===== config.mk =====
export PLATFORM = ihp-sg13g2
export DESIGN_NAME = quad_scheduler
export DESIGN_NICKNAME = d
export VERILOG_FILES = /design/src/rtl/quad_scheduler.sv
export SDC_FILE = /design/constraint.sdc
export NUM_CORES = 1
export LEC_CHECK = 0
export ABC_AREA = 1
export BUFFER_PORTS_ARGS = -buffer_cell sg13g2_buf_2
export CAP_MARGIN = 20
export CORE_UTILIZATION = 48
export DETAILED_ROUTE_END_ITERATION = 16
export PLACE_DENSITY_LB_ADDON = 0.3
export REMOVE_ABC_BUFFERS = 1
export SLEW_MARGIN = 25
export SYNTH_ARGS = -nofsm -noshare
export SYNTH_HDL_FRONTEND = slang
export SYNTH_SLANG_ARGS = --single-unit

===== constraint.sdc =====
create_clock -name clk -period 1.85 [get_ports clk]
set_input_delay 0.185 -clock clk [delete_from_list [all_inputs] [get_ports clk]]
set_output_delay 0.185 -clock clk [all_outputs]
set_load 0.01 [all_outputs]

===== src/rtl/quad_scheduler.sv =====
// quad_scheduler: round-robin arbiter feeding shader quads to the serializer at a fixed issue cadence.
// Optional activity counters are compiled in with `define QUAD_SCHED_STATS_EN.
module quad_scheduler #(
    parameter int NUM_REQ = 4,
    parameter int IDX_W   = $clog2(NUM_REQ),
    parameter int SPACING = 4
) (
    input  logic                  clk,
    input  logic                  rst,
    input  logic [NUM_REQ-1:0]    req_valid,
    output logic [NUM_REQ-1:0]    req_ready,
    input  logic [NUM_REQ-1:0]    req_last,
    input  logic [NUM_REQ*32-1:0] req_r,
    input  logic [NUM_REQ*32-1:0] req_g,
    input  logic [NUM_REQ*32-1:0] req_b,
    input  logic                  out_ready,
`ifdef QUAD_SCHED_STATS_EN
    input  logic                  stat_clr,
    output logic [31:0]           stat_quads,
    output logic [31:0]           stat_stall,
`endif
    output logic                  valid_quad,
    output logic [31:0]           R_quad,
    output logic [31:0]           G_quad,
    output logic [31:0]           B_quad,
    output logic [IDX_W-1:0]      grant_id,
    output logic                  busy
);

    localparam int DATA_W = 32;
    localparam int CNT_W  = (SPACING > 1) ? $clog2(SPACING) : 1;

    logic [CNT_W-1:0]   space_cnt;
    logic               lock_held;
    logic [IDX_W-1:0]   lock_id;
    logic [IDX_W-1:0]   rr_ptr;

    logic               slot_free_p0;
    logic [NUM_REQ-1:0] eligible_p0;
    logic               found_p0;
    logic [IDX_W-1:0]   grant_p0;
    logic [IDX_W-1:0]   next_ptr_p0;
    logic               accept_p0;
    logic [DATA_W-1:0]  r_sel_p0;
    logic [DATA_W-1:0]  g_sel_p0;
    logic [DATA_W-1:0]  b_sel_p0;
    logic               last_sel_p0;

    // Stage p0: arbitration and operand select, all combinational on current state
    always_comb begin
        int               j;
        logic [IDX_W-1:0] cand;
        j            = 0;
        cand         = '0;
        slot_free_p0 = (space_cnt == '0) && out_ready && !rst;
        eligible_p0  = req_valid & (lock_held ? (NUM_REQ'(1) << lock_id) : {NUM_REQ{1'b1}});
        found_p0     = 1'b0;
        grant_p0     = '0;
        for (int i = 0; i < NUM_REQ; i++) begin
            j = int'(rr_ptr) + i;
            if (j >= NUM_REQ) j = j - NUM_REQ;
            cand = IDX_W'(j);
            if (!found_p0 && eligible_p0[cand]) begin
                found_p0 = 1'b1;
                grant_p0 = cand;
            end
        end
        accept_p0 = slot_free_p0 && found_p0;
        req_ready = '0;
        if (accept_p0) req_ready[grant_p0] = 1'b1;
        next_ptr_p0 = (int'(grant_p0) == NUM_REQ - 1) ? '0 : grant_p0 + IDX_W'(1);
        r_sel_p0    = '0;
        g_sel_p0    = '0;
        b_sel_p0    = '0;
        last_sel_p0 = 1'b0;
        for (int i = 0; i < NUM_REQ; i++) begin
            if (grant_p0 == IDX_W'(i)) begin
                r_sel_p0    = req_r[i*DATA_W +: DATA_W];
                g_sel_p0    = req_g[i*DATA_W +: DATA_W];
                b_sel_p0    = req_b[i*DATA_W +: DATA_W];
                last_sel_p0 = req_last[i];
            end
        end
    end

    // Stage p1: issue registers and scheduler state
    always_ff @(posedge clk) begin
        if (rst) begin
            valid_quad <= 1'b0;
            R_quad     <= '0;
            G_quad     <= '0;
            B_quad     <= '0;
            grant_id   <= '0;
            space_cnt  <= '0;
            lock_held  <= 1'b0;
            lock_id    <= '0;
            rr_ptr     <= '0;
        end else begin
            valid_quad <= accept_p0;
            if (space_cnt != '0) space_cnt <= space_cnt - CNT_W'(1);
            if (accept_p0) begin
                R_quad    <= r_sel_p0;
                G_quad    <= g_sel_p0;
                B_quad    <= b_sel_p0;
                grant_id  <= grant_p0;
                space_cnt <= CNT_W'(SPACING - 1);
                rr_ptr    <= next_ptr_p0;
                lock_held <= !last_sel_p0;
                lock_id   <= grant_p0;
            end
        end
    end

    assign busy = (space_cnt != '0) || lock_held;

`ifdef QUAD_SCHED_STATS_EN
    logic stall_p0;
    assign stall_p0 = (|req_valid) && !accept_p0;

    always_ff @(posedge clk) begin
        if (rst || stat_clr) begin
            stat_quads <= '0;
            stat_stall <= '0;
        end else begin
            if (accept_p0) stat_quads <= stat_quads + 32'd1;
            if (stall_p0)  stat_stall <= stat_stall + 32'd1;
        end
    end
`endif

endmodule


=== Word-level counts from Yosys, hierarchy flattened ===
Index checks and enable logic that the tools add are counted.

* Div/mod/pow operators: 0
* Multiplexer cells: 43
* Equality and inequality tests: 4
* Multipliers: 0
* Bitwise logic cells: 1
* Order comparisons: 10
* Reductions and logical operators: 17
* Add/subtract/negate cells: 9
* Shift operators: 1

{| class="wikitable"
|+ Operators by type and width
! kind !! number
|-
| 32-bit two-way mux || 12
|-
| 2-bit two-way mux || 11
|-
| 2-bit by 3-bit less-than comparator with 1-bit output (second input constant) || 5
|-
| 1-bit two-way mux || 13
|-
| 2-bit by 1-bit subtractor with 2-bit output (second input constant) || 5
|-
| 3-bit >= comparator (second input constant) || 3
|-
| 1-bit binary-select mux with 2-bit select || 4
|-
| 4-bit two-way mux || 2
|-
| 1-bit logical AND || 7
|-
| 2-bit by 2-bit adder with 3-bit output (second input constant) || 2
|-
| 1-bit logical NOT || 5
|-
| 4-bit bitwise AND || 1
|-
| 2-bit by 1-bit == test with 1-bit output (second input constant) || 2
|-
| 2-bit == test (second input constant) || 2
|-
| 2-bit logical NOT || 2
|-
| 2-bit nonzero test || 2
|-
| 1-bit by 2-bit << shifter with 4-bit output (first input constant) || 1
|-
| 2-bit by 1-bit adder with 3-bit output (second input constant) || 1
|-
| 2-bit by 3-bit >= comparator with 1-bit output (second input constant) || 1
|-
| 2-bit by 1-bit adder with 2-bit output (second input constant) || 1
|-
| 1-bit demux with 2-bit select || 1
|-
| 2-bit by 1-bit >= comparator with 1-bit output (second input constant) || 1
|-
| 1-bit logical OR || 1
|}

* Memory bits (writable): 0
* Word-level logic and storage cells: 93
* Bits in registers: 104
* Memory bits (read-only): 0
* Output and inout bits: 104
* Bits in latches: 0
* Input port bits: 395
* Memories: 0

=== Logic depth before layout (Yosys ltp) ===
Gate-level depths: netlist of run 1.

* Depth in word-level cells: 21
* Mapped depth: 19
* Depth with buffers taken out: 16

=== Worst setup path after synthesis of run 1 ===
No wires, ideal clock.

* Path kind: register to register
* Start: reg lock_id[1]
* End: reg rr_ptr[1]
* Cell stages (with the launch flop): 16
* Library setup time: 0.126 ns
* Arrival: 1.336 ns
* Data required time: 1.724 ns
* Path slack: 0.388 ns
* Path buffers: 3
* Period minus slack after synthesis: 1.462 ns
* Cells stage by stage: dfrbpq_1 -> nand2_1 -> nand2_2 -> nand3_1 -> nand2_2 -> nor2_2 -> nor2_1 -> nand2_1 -> nand3_1 -> nand2_2 -> buf_8 -> buf_4 -> buf_4 -> nor3_1 -> nor2_1 -> a21oi_1

* Cells in the longest elaborated chain, start to end: 17
* Elaborated cells on any way between the ends: 29
* Classes of those cells: add/sub: 1; eq/ne: 1; shift: 1; mux: 18; bitwise: 1; reduce/logical: 7

{| class="wikitable"
|+ Ends and longest elaborated chain
! item !! RTL line !! RTL
|-
| start, declared || 35 || <nowiki>logic [IDX_W-1:0] lock_id;</nowiki>
|-
| start signal, assigned || 109 || <nowiki>lock_id <= grant_p0;</nowiki>
|-
| 1-bit by 2-bit << shifter with 4-bit output (*) || 56 || <nowiki>eligible_p0 = req_valid & (lock_held ? (NUM_REQ'(1) << lock_id) : {NUM_REQ{1'b1}});</nowiki>
|-
| 4-bit two-way mux (*) || 56 ||
|-
| 4-bit bitwise AND (*) || 56 ||
|-
| 1-bit binary-select mux with 2-bit select || 63 || <nowiki>if (!found_p0 && eligible_p0[cand]) begin</nowiki>
|-
| 1-bit two-way mux (not written as such) || 63 ||
|-
| 1-bit two-way mux || 63 ||
|-
| 1-bit logical NOT || 63 ||
|-
| 1-bit logical AND || 63 ||
|-
| 1-bit two-way mux || 63 ||
|-
| 1-bit logical NOT || 63 ||
|-
| 1-bit logical AND || 63 ||
|-
| 1-bit two-way mux || 63 ||
|-
| 1-bit logical NOT || 63 ||
|-
| 1-bit logical AND || 63 ||
|-
| 2-bit two-way mux || 63 ||
|-
| 2-bit by 1-bit adder with 2-bit output / 2-bit by 1-bit == test with 1-bit output (equally long branches) || 71 || <nowiki>next_ptr_p0 = (int'(grant_p0) == NUM_REQ - 1) ? '0 : grant_p0 + IDX_W'(1);</nowiki>
|-
| 2-bit two-way mux || 71 ||
|-
| end signal, assigned || 107 || <nowiki>rr_ptr <= next_ptr_p0;</nowiki>
|-
| end, declared || 36 || <nowiki>logic [IDX_W-1:0] rr_ptr;</nowiki>
|}

Every way passes the cells marked *; elsewhere a longest branch is shown, timed or not. The select of a mux whose other input is x is not followed.
A chain may end at the register's enable or synchronous reset.

=== Final worst setup path of run 1 ===
* Start: reg rr_ptr[1]
* End: out req_ready[0]

* Cells in the longest elaborated chain, start to end: 19
* Elaborated cells on any way between the ends: 44
* Classes of those cells: add/sub: 7; order compare: 6; mux: 23; reduce/logical: 8

{| class="wikitable"
|+ Ends and longest elaborated chain
! item !! RTL line !! RTL
|-
| parallel branches: the longest is 18 deep, another holds 2-bit by 1-bit adder with 3-bit output || -- ||
|-
| 4-bit two-way mux (*) || 70 || <nowiki>if (accept_p0) req_ready[grant_p0] = 1'b1;</nowiki>
|-
| end, declared || 11 || <nowiki>output logic [NUM_REQ-1:0] req_ready,</nowiki>
|}

Mark *: on every way between the ends. The select of a mux whose other input is x is not followed.

==> results of run 1 <==
[per-layer routing]
metal / vias up / track usage
Metal5: - / 0
Metal2: 4647 / 0.3456
Metal4: 4 / 0.004251
Metal3: 357 / 0.2292
Metal1: 5431 / -
[worst reg2reg max path, stage delays in order (launching register included)]
cell	delay, ps
dfrbpq_1	230
xnor2_1	160
buf_1	120
inv_2	40
nand3_1	50
nand2_2	80
nand2_1	70
nand3_1	110
nand2_2	60
buf_4	120
nand2_2	120
buf_2	120
buf_8	80
buf_1	70
nor2b_1	50
nor2_1	40
nor2b_1	70
nor2b_1	90
[report_power, final]
part | internal [W] | total (W) | switching [W]
logic | 0.00271 | 0.00597 | 0.00326
registers | 0.00345 | 0.00357 | 0.000116
clock network | 0.00131 | 0.00199 | 0.000680
[layout make-up]
class                   instances  area, um^2
fillers                      1596        8640
multi-input cells             931        8197
repair buffers                692        6552
flip-flops and latches        104        5102
tie cells                     104       754.8
clock buffers                  17       749.3
inverters                     106       591.5
clock inverters                 8       43.55
[logic make-up (layout without fill, tap and decap cells)]
kind of cell    Yosys count  count (layout)  synth area share
flops                   104             104            0.3399
buf+inv                 210             823            0.1172
xor+xnor                  1               1         0.0009683
other cells               1             104         0.0004841
simple gates            794             794            0.4588
compound gates          136             136           0.08267
[state kept, by name, indices dropped and copies added (netlist names)]
register	flops
B_quad	32
G_quad	32
R_quad	32
lock_id	2
rr_ptr	2
space_cnt	2
lock_held	1
valid_quad	1
[synthesized netlist by cell type, drive strengths merged]
| cell type | instances |
|---|---|
| o21ai | 2 |
| nor2 | 79 |
| inv | 106 |
| nand2b | 1 |
| tiehi | 1 |
| nand4 | 1 |
| xnor2 | 1 |
| a21oi | 134 |
| buf | 104 |
| nand3 | 320 |
| dfrbpq | 104 |
| nand2 | 129 |
| nor3 | 2 |
| nor2b | 262 |
[worst min path at each step]
stage | to | slack (ps)
final | lock_held | 120
after global placement | space_cnt[0] | 270
after detailed placement | space_cnt[0] | 270
after floorplan | lock_id[1] | 240
after CTS | lock_held | 100
after global routing | R_quad[5] | 130
[per-stage QoR]
stage	util	hold WS, ps	cells	total power, W
global placement	0.6713	265.0	1916	0.008645
global route	0.7179	126.1	1962	0.01221
CTS	0.7008	95.98	1949	0.01088
floorplan	-	237.7	1245	0.006445
detailed placement	0.6713	274.4	1916	0.008771
finish	0.7179	117.5	1962	0.01152
[timing repair]
item                                    CTS  global route
pin swaps                                 4            22
endpoints found under the setup margin    9            99
resized for setup                        15            97
setup buffers                             8            16
==> impl_results.md, run 1 <==
* Sink Count at 104
* Unique masters post-synth at 22
* Final setup viols at 0
* Initial antenna violation count at 0
* Post-Syn Instances at 1246
* Vias per cell at 5.321
* Cell Pwr Density at 523.9 mW/mm^2
* Most used cell, CP: nand2_2
* Synth Cell Area at 0.01499 mm^2
* Worst setup path startpoint: rr_ptr[1]
* Starting Density at 0.4894
* Crit path largest cell delay at 230 ps
* CTS tree: built
* Worst rel slew slack at 0.9231
* # Taps at 0
* Commonest non-fill, non-tap cells in the layout: buf_2, nand3_1, nor2b_1
* Design area at 0.02199 mm^2
* Peak VDD IR at 15800 uV
* # hold bufs at CTS at 0
* Total die area at 0.04483 mm^2
* Status: finished, violations left
* WS Path Type: reg -> out
* DRC viols at 0
* Top Ports at 499
* 1st-iter DRT viols at 536
* Crit path cell chain: xnor2_1, buf_1, inv_2, nand3_1, nand2_2, nand2_1, nand3_1, nand2_2, buf_4, buf_8, nand2_2, nor2_2, buf_2
* Setup ws final at 21.02 ps
* Hold Crit Class: in -> reg
* Clock-pin transition on the worst setup and hold timing paths at 30 ps
* GRT Overall Usage at 0.1417
* Worst Max-Slew Pin Slew at 192.8 ps
* Root Buffer: buf_8
* Area Overhead vs Synth at 46.70%
* Failing checks: max-fanout violations
* #FFs+latches synth at 104
* Synthesis Warnings at 1
* Crit-path leading delay family: simple AND/OR/NAND/NOR gates
* Hpwl dp at 42400 um
* CP Capture Type: primary output
* Share of cells above drive strength 1 at 0.3272
* Ranking of synthesized cells by area: dfrbpq_1, nand3_1, nor2b_1
* CP max-delay cell: dfrbpq_1
* Max-fanout violation count at 1
* Most area-hungry cell type in the Yosys netlist: dfrbpq_1
* RR Startpoint: rr_ptr[1]
* Worst Hold Launch: req_last[1]
* Die Wd at 211.7 um
* Fin. Hold Viols at 0
* Critical path depth at 13
* Routed len/inst at 25.36 um
* Share of the synthesized area in the top cell type at 0.3399
* Row Count at 46
* CTS Buf Count at 17
* GRT overflow at 0
* Antenna Violating Nets Remaining at 0
* Metal4 routed WL at 2224 um
* Later-pin clock latency in the skew report at 300 ps
* Tcrit/Tclk final at 0.9886
* Number of port buffers at 498
* Setup TNS at 0 ps
* Leakage at 681.6 nW
* Max cap viols at 0
* Routed Wire Length at 49770 um
* Sequential share of the synthesized area at 0.3399
* DRT Metal2 WL at 25280 um
* Worst Reg2Reg Path Length in Cells at 17
* Vias after detailed routing at 10440
* Clock skew at 9.861 ps
* Worst Path Arrival at 1640 ps
* H-tree depth at 4
* Mean Syn Cell Area at 12.03 um^2
* Layout Nets at 2351
* Crit-path max FO at 7
* First-pass GRT wire length at 72140 um
* WP buf/inv at 5
* DR pass1 iterations at 4
* Fin crit period at 1829 ps
* Die Ht at 211.7 um
* Worst-case clock buffer depth at 2
* Largest net degree at the start of global routing at 17
* Placed Area at 0.02056 mm^2
* Fmax at 546.8 MHz
* CP startpoint kind: flop
* WL Metal3 at 22220 um
* Ant diodes at 0
* CP endpoint: req_ready[0]
* R2R Path End: R_quad[27]
* WP data required at 1660 ps
* Number of global-route vias before repair at 10450
* Commonest non-fill, non-tap cell in the layout: buf_2
* Fin. max-slew vios at 0
* GPL Wtd Cong at 0.6443
* Hold path depth at 4
* DP Worst Slack at -15.82 ps
* Top routing layer used: Metal5
* R2r setup slk at 20 ps
* RSZ-0062 raised after global routing: true
* Core area at 0.03063 mm^2
(Power assumes the default switching activity.)
==> run 2: changes to the inputs <==
BUFFER_PORTS_ARGS = -buffer_cell sg13g2_buf_1   (was -buffer_cell sg13g2_buf_2)
MAX_ROUTING_LAYER = Metal4   (was not set)
==> run 2 against run 1 <==
Sequential power about the same. Critical path type unchanged. Register-to-register slack gained 70 ps. Largest cell class unchanged. Clock-buffer cell count is the same. Final cell count up 1.4%. The run still ends with max-fanout violations unresolved. Critical path depth rose by 3.
==> impl_results.md, run 2 (synthesis gave the netlist of run 1 again) <==
* Status: finished, violations left
* Failing checks: max-fanout violations
* GRT Overall Usage at 0.1895 (+0.04781)
* Fin. Hold Viols at 0 (unchanged)
* GPL Wtd Cong at 0.8012 (+24%)
* Crit path cell chain: buf_1, buf_1, buf_1, buf_1, buf_1, buf_1, buf_1, buf_1, buf_1, buf_1, buf_1, buf_1, buf_1, buf_1, buf_1, buf_1
* CP Capture Type: primary output
* Top Ports at 499 (unchanged)
* Placed Cells at 1928 (+0.63%)
* Share of cells above drive strength 1 at 0.06787 (-0.2593)
* # hold bufs at CTS at 0 (unchanged)
* Design area at 0.02114 mm^2 (-3.9%)
* Die Wd at 211.7 um (unchanged)
* Routed Wire Length at 47980 um (-3.6%)
* Die Ht at 211.7 um (unchanged)
* Final setup viols at 0 (unchanged)
* DRC viols at 0 (unchanged)
* Placed Area at 0.01976 mm^2 (-3.9%)
* First-pass GRT wire length at 69920 um (-3.1%)
* CTS tree: built
* Max cap viols at 0 (unchanged)
* Most used cell, CP: buf_1
* Fin. max-slew vios at 0 (unchanged)
* Layout Nets at 2378 (+1.1%)
* Antenna Violating Nets Remaining at 0 (unchanged)
* Peak VDD IR at 23340 uV (+48%)
* Hpwl dp at 41260 um (-2.7%)
* Worst-case clock buffer depth at 2 (unchanged)
* Clock skew at 3.195 ps (-6.666 ps)
* Crit-path max FO at 5 (-2)
* Tcrit/Tclk final at 0.9816 (-0.007070)
* DR pass1 iterations at 4 (unchanged)
* Worst Path Arrival at 1630 ps (about the same)
* Setup TNS at 0 ps (unchanged)
* Area Overhead vs Synth at 41.04%
* Fillers at 1670 (+4.6%)
* Routed len/inst at 24.12 um (-4.9%)
* Worst Max-Slew Pin Slew at 177.5 ps (-15.35 ps)
* Worst rel slew slack at 0.9292 (+0.006123)
* Clock-pin transition on the worst setup and hold timing paths at 30 ps (about the same)
* Total die area at 0.04483 mm^2 (unchanged)
* CP max-delay cell: dfrbpq_2
* Vias after detailed routing at 10470 (+0.33%)
* Largest net degree at the start of global routing at 17 (unchanged)
* 1st-iter DRT viols at 439 (-18%)
* Commonest non-fill, non-tap cells in the layout: buf_1, nand3_1, nor2b_1
* Root Buffer: buf_8
* Core area at 0.03063 mm^2 (unchanged)
* Commonest non-fill, non-tap cell in the layout: buf_1
* Fmax at 550.7 MHz (+0.72%)
* Crit path largest cell delay at 220 ps (about the same)
* Leakage at 696.0 nW (+2.1%)
* CP startpoint kind: flop
* RSZ-0062 raised after global routing: true
* Cell Pwr Density at 526.1 mW/mm^2 (+0.43%)
* Layout Utilization at 0.6903 (-0.02766)
* Row Count at 46 (unchanged)
* H-tree depth at 4 (unchanged)
* WP data required at 1660 ps (about the same)
* Vias per cell at 5.265 (-1.0%)
* Fin crit period at 1816 ps (-13.08 ps)
* Starting Density at 0.4894 (unchanged)
* Final non-filler cell total at 1989 (+1.4%)
* # Taps at 0 (unchanged)
* Later-pin clock latency in the skew report at 300 ps (about the same)
* WS Path Type: reg -> out
* Sink Count at 104 (unchanged)
* Regs by FF count: B_quad x32, G_quad x32, R_quad x32
* Ant diodes at 0 (unchanged)
* Initial antenna violation count at 0 (unchanged)
* GRT overflow at 0 (unchanged)
* Max-fanout violation count at 1 (unchanged)
* CTS Buf Count at 17 (unchanged)
* Number of port buffers at 498 (unchanged)
* Number of global-route vias before repair at 10330 (-1.2%)
* Hold Crit Class: in -> reg
## run 2: repair_timing
| action | 4_1_cts | 5_1_grt |
|---|---|---|
| pin swaps | 2 | 11 |
| setup buffers | 5 | 31 |
| endpoints found under the setup margin | 19 | 100 |
| resized for setup | 14 | 61 |
## run 2: area by class of cell
class,instances,area (um^2),share of cell area
Clock inverter,8,43.55,0.002060
Inverter,106,593.3,0.02806
Timing Repair Buffer,719,5706,0.2699
Tie cell,104,754.8,0.03570
Sequential cell,104,5102,0.2413
Multi-Input combinational cell,931,8194,0.3875
Clock buffer,17,749.3,0.03544
## run 2: final timing paths
kind	startpoint	slack (ps)	end	depth (start not counted)
hold / removal	req_last[1]	130	lock_held	4
setup / recovery	lock_id[1]	30	grant_id[1]	16
setup reg to reg	lock_id[1]	90	B_quad[24]	17
hold reg to reg	space_cnt[0]	270	space_cnt[0]	1
## run 2: where the power goes
| part | switching (W) | total (W) | internal (W) |
|---|---|---|---|
| clock | 0.000664 | 0.00197 | 0.00131 |
| sequential | 0.000111 | 0.00356 | 0.00345 |
| combinational | 0.00319 | 0.00559 | 0.00240 |
| total | 0.00396 | 0.0111 | 0.00716 |
## run 2: worst max-delay path: cells and delay by family (launching register included)
kind	cells	cell delay, ps
flops	1	220
buf+inv	16	1110
## run 2: metal layers
metal   wire (um)  global-route usage  up-vias
Metal4       2370            0.008008        0
Metal5          0                   -        -
Metal2      24030              0.3282     4631
Metal1          -                   -     5493
Metal3      21580              0.2226      349
## run 2: per-stage QoR
stage	setup slack [ps]	power, W	hold WS [ps]
floorplan	-2772	0.006445	237.7
global placement	73.92	0.008528	262.1
detailed placement	-31.02	0.008628	272.0
CTS	0.5254	0.01072	98.29
global route	-98.68	0.01185	115.2
finish	34.10	0.01112	129.6
==> run 3: changes to the inputs <==
PLACE_DENSITY = 0.83   (was not set)
PLACE_DENSITY_LB_ADDON = not set   (was 0.3)
==> run 3 against run 2 <==
The run still ends with max-fanout violations unresolved. Total power grew 3.5%. Critical path depth fell by 2. Via count up 0.17%. Sequential share of layout area is 0.23 points lower. Hold slack worse by 29 ps. Global-route usage is essentially flat. Critical path type unchanged. Critical endpoint is now req_ready[0]. Largest power group unchanged.
==> impl_results.md, run 3 (synthesis gave the netlist of run 1 again) <==
* Placed Area at 0.01988 mm^2 (+0.57%)
* Vias after detailed routing at 10490 (+0.17%)
* Clock skew at 3.584 ps (+0.3886 ps)
* Worst-case clock buffer depth at 2 (unchanged)
* Failing checks: max-fanout violations
* Hpwl dp at 40920 um (-0.82%)
* CP Capture Type: primary output
* Clock-pin transition on the worst setup and hold timing paths at 30 ps (about the same)
* Die Ht at 211.7 um (unchanged)
* # hold bufs at CTS at 0 (unchanged)
* GRT Overall Usage at 0.1892 (-0.0003005)
* CTS Buf Count at 17 (unchanged)
* CTS tree: built
* WP data required at 1660 ps (about the same)
* CP max-delay cell: dfrbpq_2
* Worst rel slew slack at 0.9207 (-0.008490)
* Vias per cell at 5.304 (+0.73%)
* DRC viols at 0 (unchanged)
* Crit-path max FO at 8 (+3)
* RSZ-0062 raised after global routing: true
* Design area at 0.02135 mm^2 (+0.99%)
* Area Overhead vs Synth at 42.44%
* Row Count at 46 (unchanged)
* Final non-filler cell total at 1978 (-0.55%)
* Routed Wire Length at 48090 um (+0.21%)
* Hold Crit Class: in -> reg
* Fin. max-slew vios at 0 (unchanged)
* Crit path largest cell delay at 200 ps (-20 ps)
* Number of global-route vias before repair at 10230 (-0.99%)
* # Taps at 0 (unchanged)
* Starting Density at 0.4894 (unchanged)
* Max-fanout violation count at 1 (unchanged)
* Antenna Violating Nets Remaining at 0 (unchanged)
* Worst Max-Slew Pin Slew at 198.8 ps (+21.29 ps)
* Peak VDD IR at 12810 uV (-45%)
* First-pass GRT wire length at 70020 um (+0.14%)
* GRT overflow at 0 (unchanged)
* Number of port buffers at 498 (unchanged)
* Metal2 Use GR at 0.3499 (+0.02165)
* Worst Path Arrival at 1610 ps (-20 ps)
* Share of cells above drive strength 1 at 0.07583 (+0.007961)
* Initial antenna violation count at 0 (unchanged)
* Largest net degree at the start of global routing at 17 (unchanged)
* Final setup viols at 0 (unchanged)
* Placed Cells at 1924 (-0.21%)
* Fmax at 556.7 MHz (+1.1%)
* Top Usage Layer GRT: Metal2
* CP startpoint kind: flop
* Leakage at 697.8 nW (+0.27%)
* Later-pin clock latency in the skew report at 300 ps (about the same)
* DR pass1 iterations at 4 (unchanged)
* WS Path Type: reg -> out
* Root Buffer: buf_8
* Commonest non-fill, non-tap cells in the layout: buf_1, nand3_1, nor2b_1
* Cell Pwr Density at 539.0 mW/mm^2 (+2.5%)
* Multi-input gate area at 0.008205 mm^2 (+0.13%)
* Regs by FF count: B_quad x32, G_quad x32, R_quad x32
* Fillers at 1607 (-3.8%)
* Top Ports at 499 (unchanged)
* GPL Wtd Cong at 0.7838 (-2.2%)
* Ant diodes at 0 (unchanged)
* Status: finished, violations left
* Fin. Hold Viols at 0 (unchanged)
* Tcrit/Tclk final at 0.9709 (-0.01062)
* Layout Nets at 2367 (-0.46%)
* Commonest non-fill, non-tap cell in the layout: buf_1
* Die Wd at 211.7 um (unchanged)
* Routed len/inst at 24.31 um (+0.77%)
* Crit path cell chain: inv_2, nand2_1, nand2_2, nand3_1, nand3_1, inv_1, nand3_1, buf_1, nor2b_2, buf_8, buf_8, nand2_2, nor2_2, buf_2
* Max cap viols at 0 (unchanged)
* Most used cell, CP: nand3_1
* Global-route track usage on Metal3 at 0.2096 (-0.01295)
* Setup TNS at 0 ps (unchanged)
* Hold path depth at 4 (unchanged)
* Register area at 0.005104 mm^2 (about the same)
* 1st-iter DRT viols at 701 (+60%)
* H-tree depth at 4 (unchanged)
* Metal4 usage at 0.002076 (-0.005932)
* Core area at 0.03063 mm^2 (unchanged)
* Total die area at 0.04483 mm^2 (unchanged)
* Worst Reg2Reg Path Length in Cells at 17 (unchanged)
* Sink Count at 104 (unchanged)
* Fin crit period at 1796 ps (-19.65 ps)
[run 3: path summary, 6_finish.rpt]
check	from	end	slack (ps)
max	lock_id[1]	req_ready[0]	50
min	req_last[1]	lock_held	100
max reg2reg	lock_id[1]	B_quad[29]	90
min reg2reg	space_cnt[0]	space_cnt[0]	280
[run 3: cell type report]
cell class | instances | share of cell area
Inverter | 106 | 0.02762
Clock buffer | 17 | 0.03510
Sequential cell | 104 | 0.2390
Clock inverter | 8 | 0.002039
Tie cell | 104 | 0.03535
Multi-Input combinational cell | 931 | 0.3843
Timing Repair Buffer | 708 | 0.2766
[run 3: timing repair]
action,4_1_cts,5_1_grt
setup buffers,10,21
setup endpoints to repair,50,98
gates resized for setup,14,73
pin swaps,3,18
[run 3: per-layer routing]
layer	wire length [um]	up-vias	share of wire
Metal1	-	5468	-
Metal2	25020	4616	0.52
Metal3	20730	407	0.43
Metal4	2332	0	0.048
Metal5	0	-	0
[run 3: where the power goes]
group	total, W	switching, W	internal [W]
Clock	0.00198	0.000669	0.00131
Combinational	0.00597	0.00330	0.00267
Sequential	0.00356	0.000110	0.00345
[run 3: critical path, delay by kind of cell (launching register included)]
kind	cells	cell delay, ps
flip-flops	1	200
AND/OR/NAND/NOR	8	670
buffers and inverters	6	440
[run 3: metrics by stage]
stage	hold slack [ps]	worst slack, ps	power [W]	util
2_1_floorplan	237.7	-2772	0.006445	-
3_3_place_gp	262.0	34.22	0.008701	0.6487
3_5_place_dp	267.1	-95.20	0.008844	0.6489
4_1_cts	77.09	0.9746	0.01098	0.6796
5_1_grt	96.93	-102.1	0.01222	0.6971
6_report	100.7	53.75	0.01151	0.6971
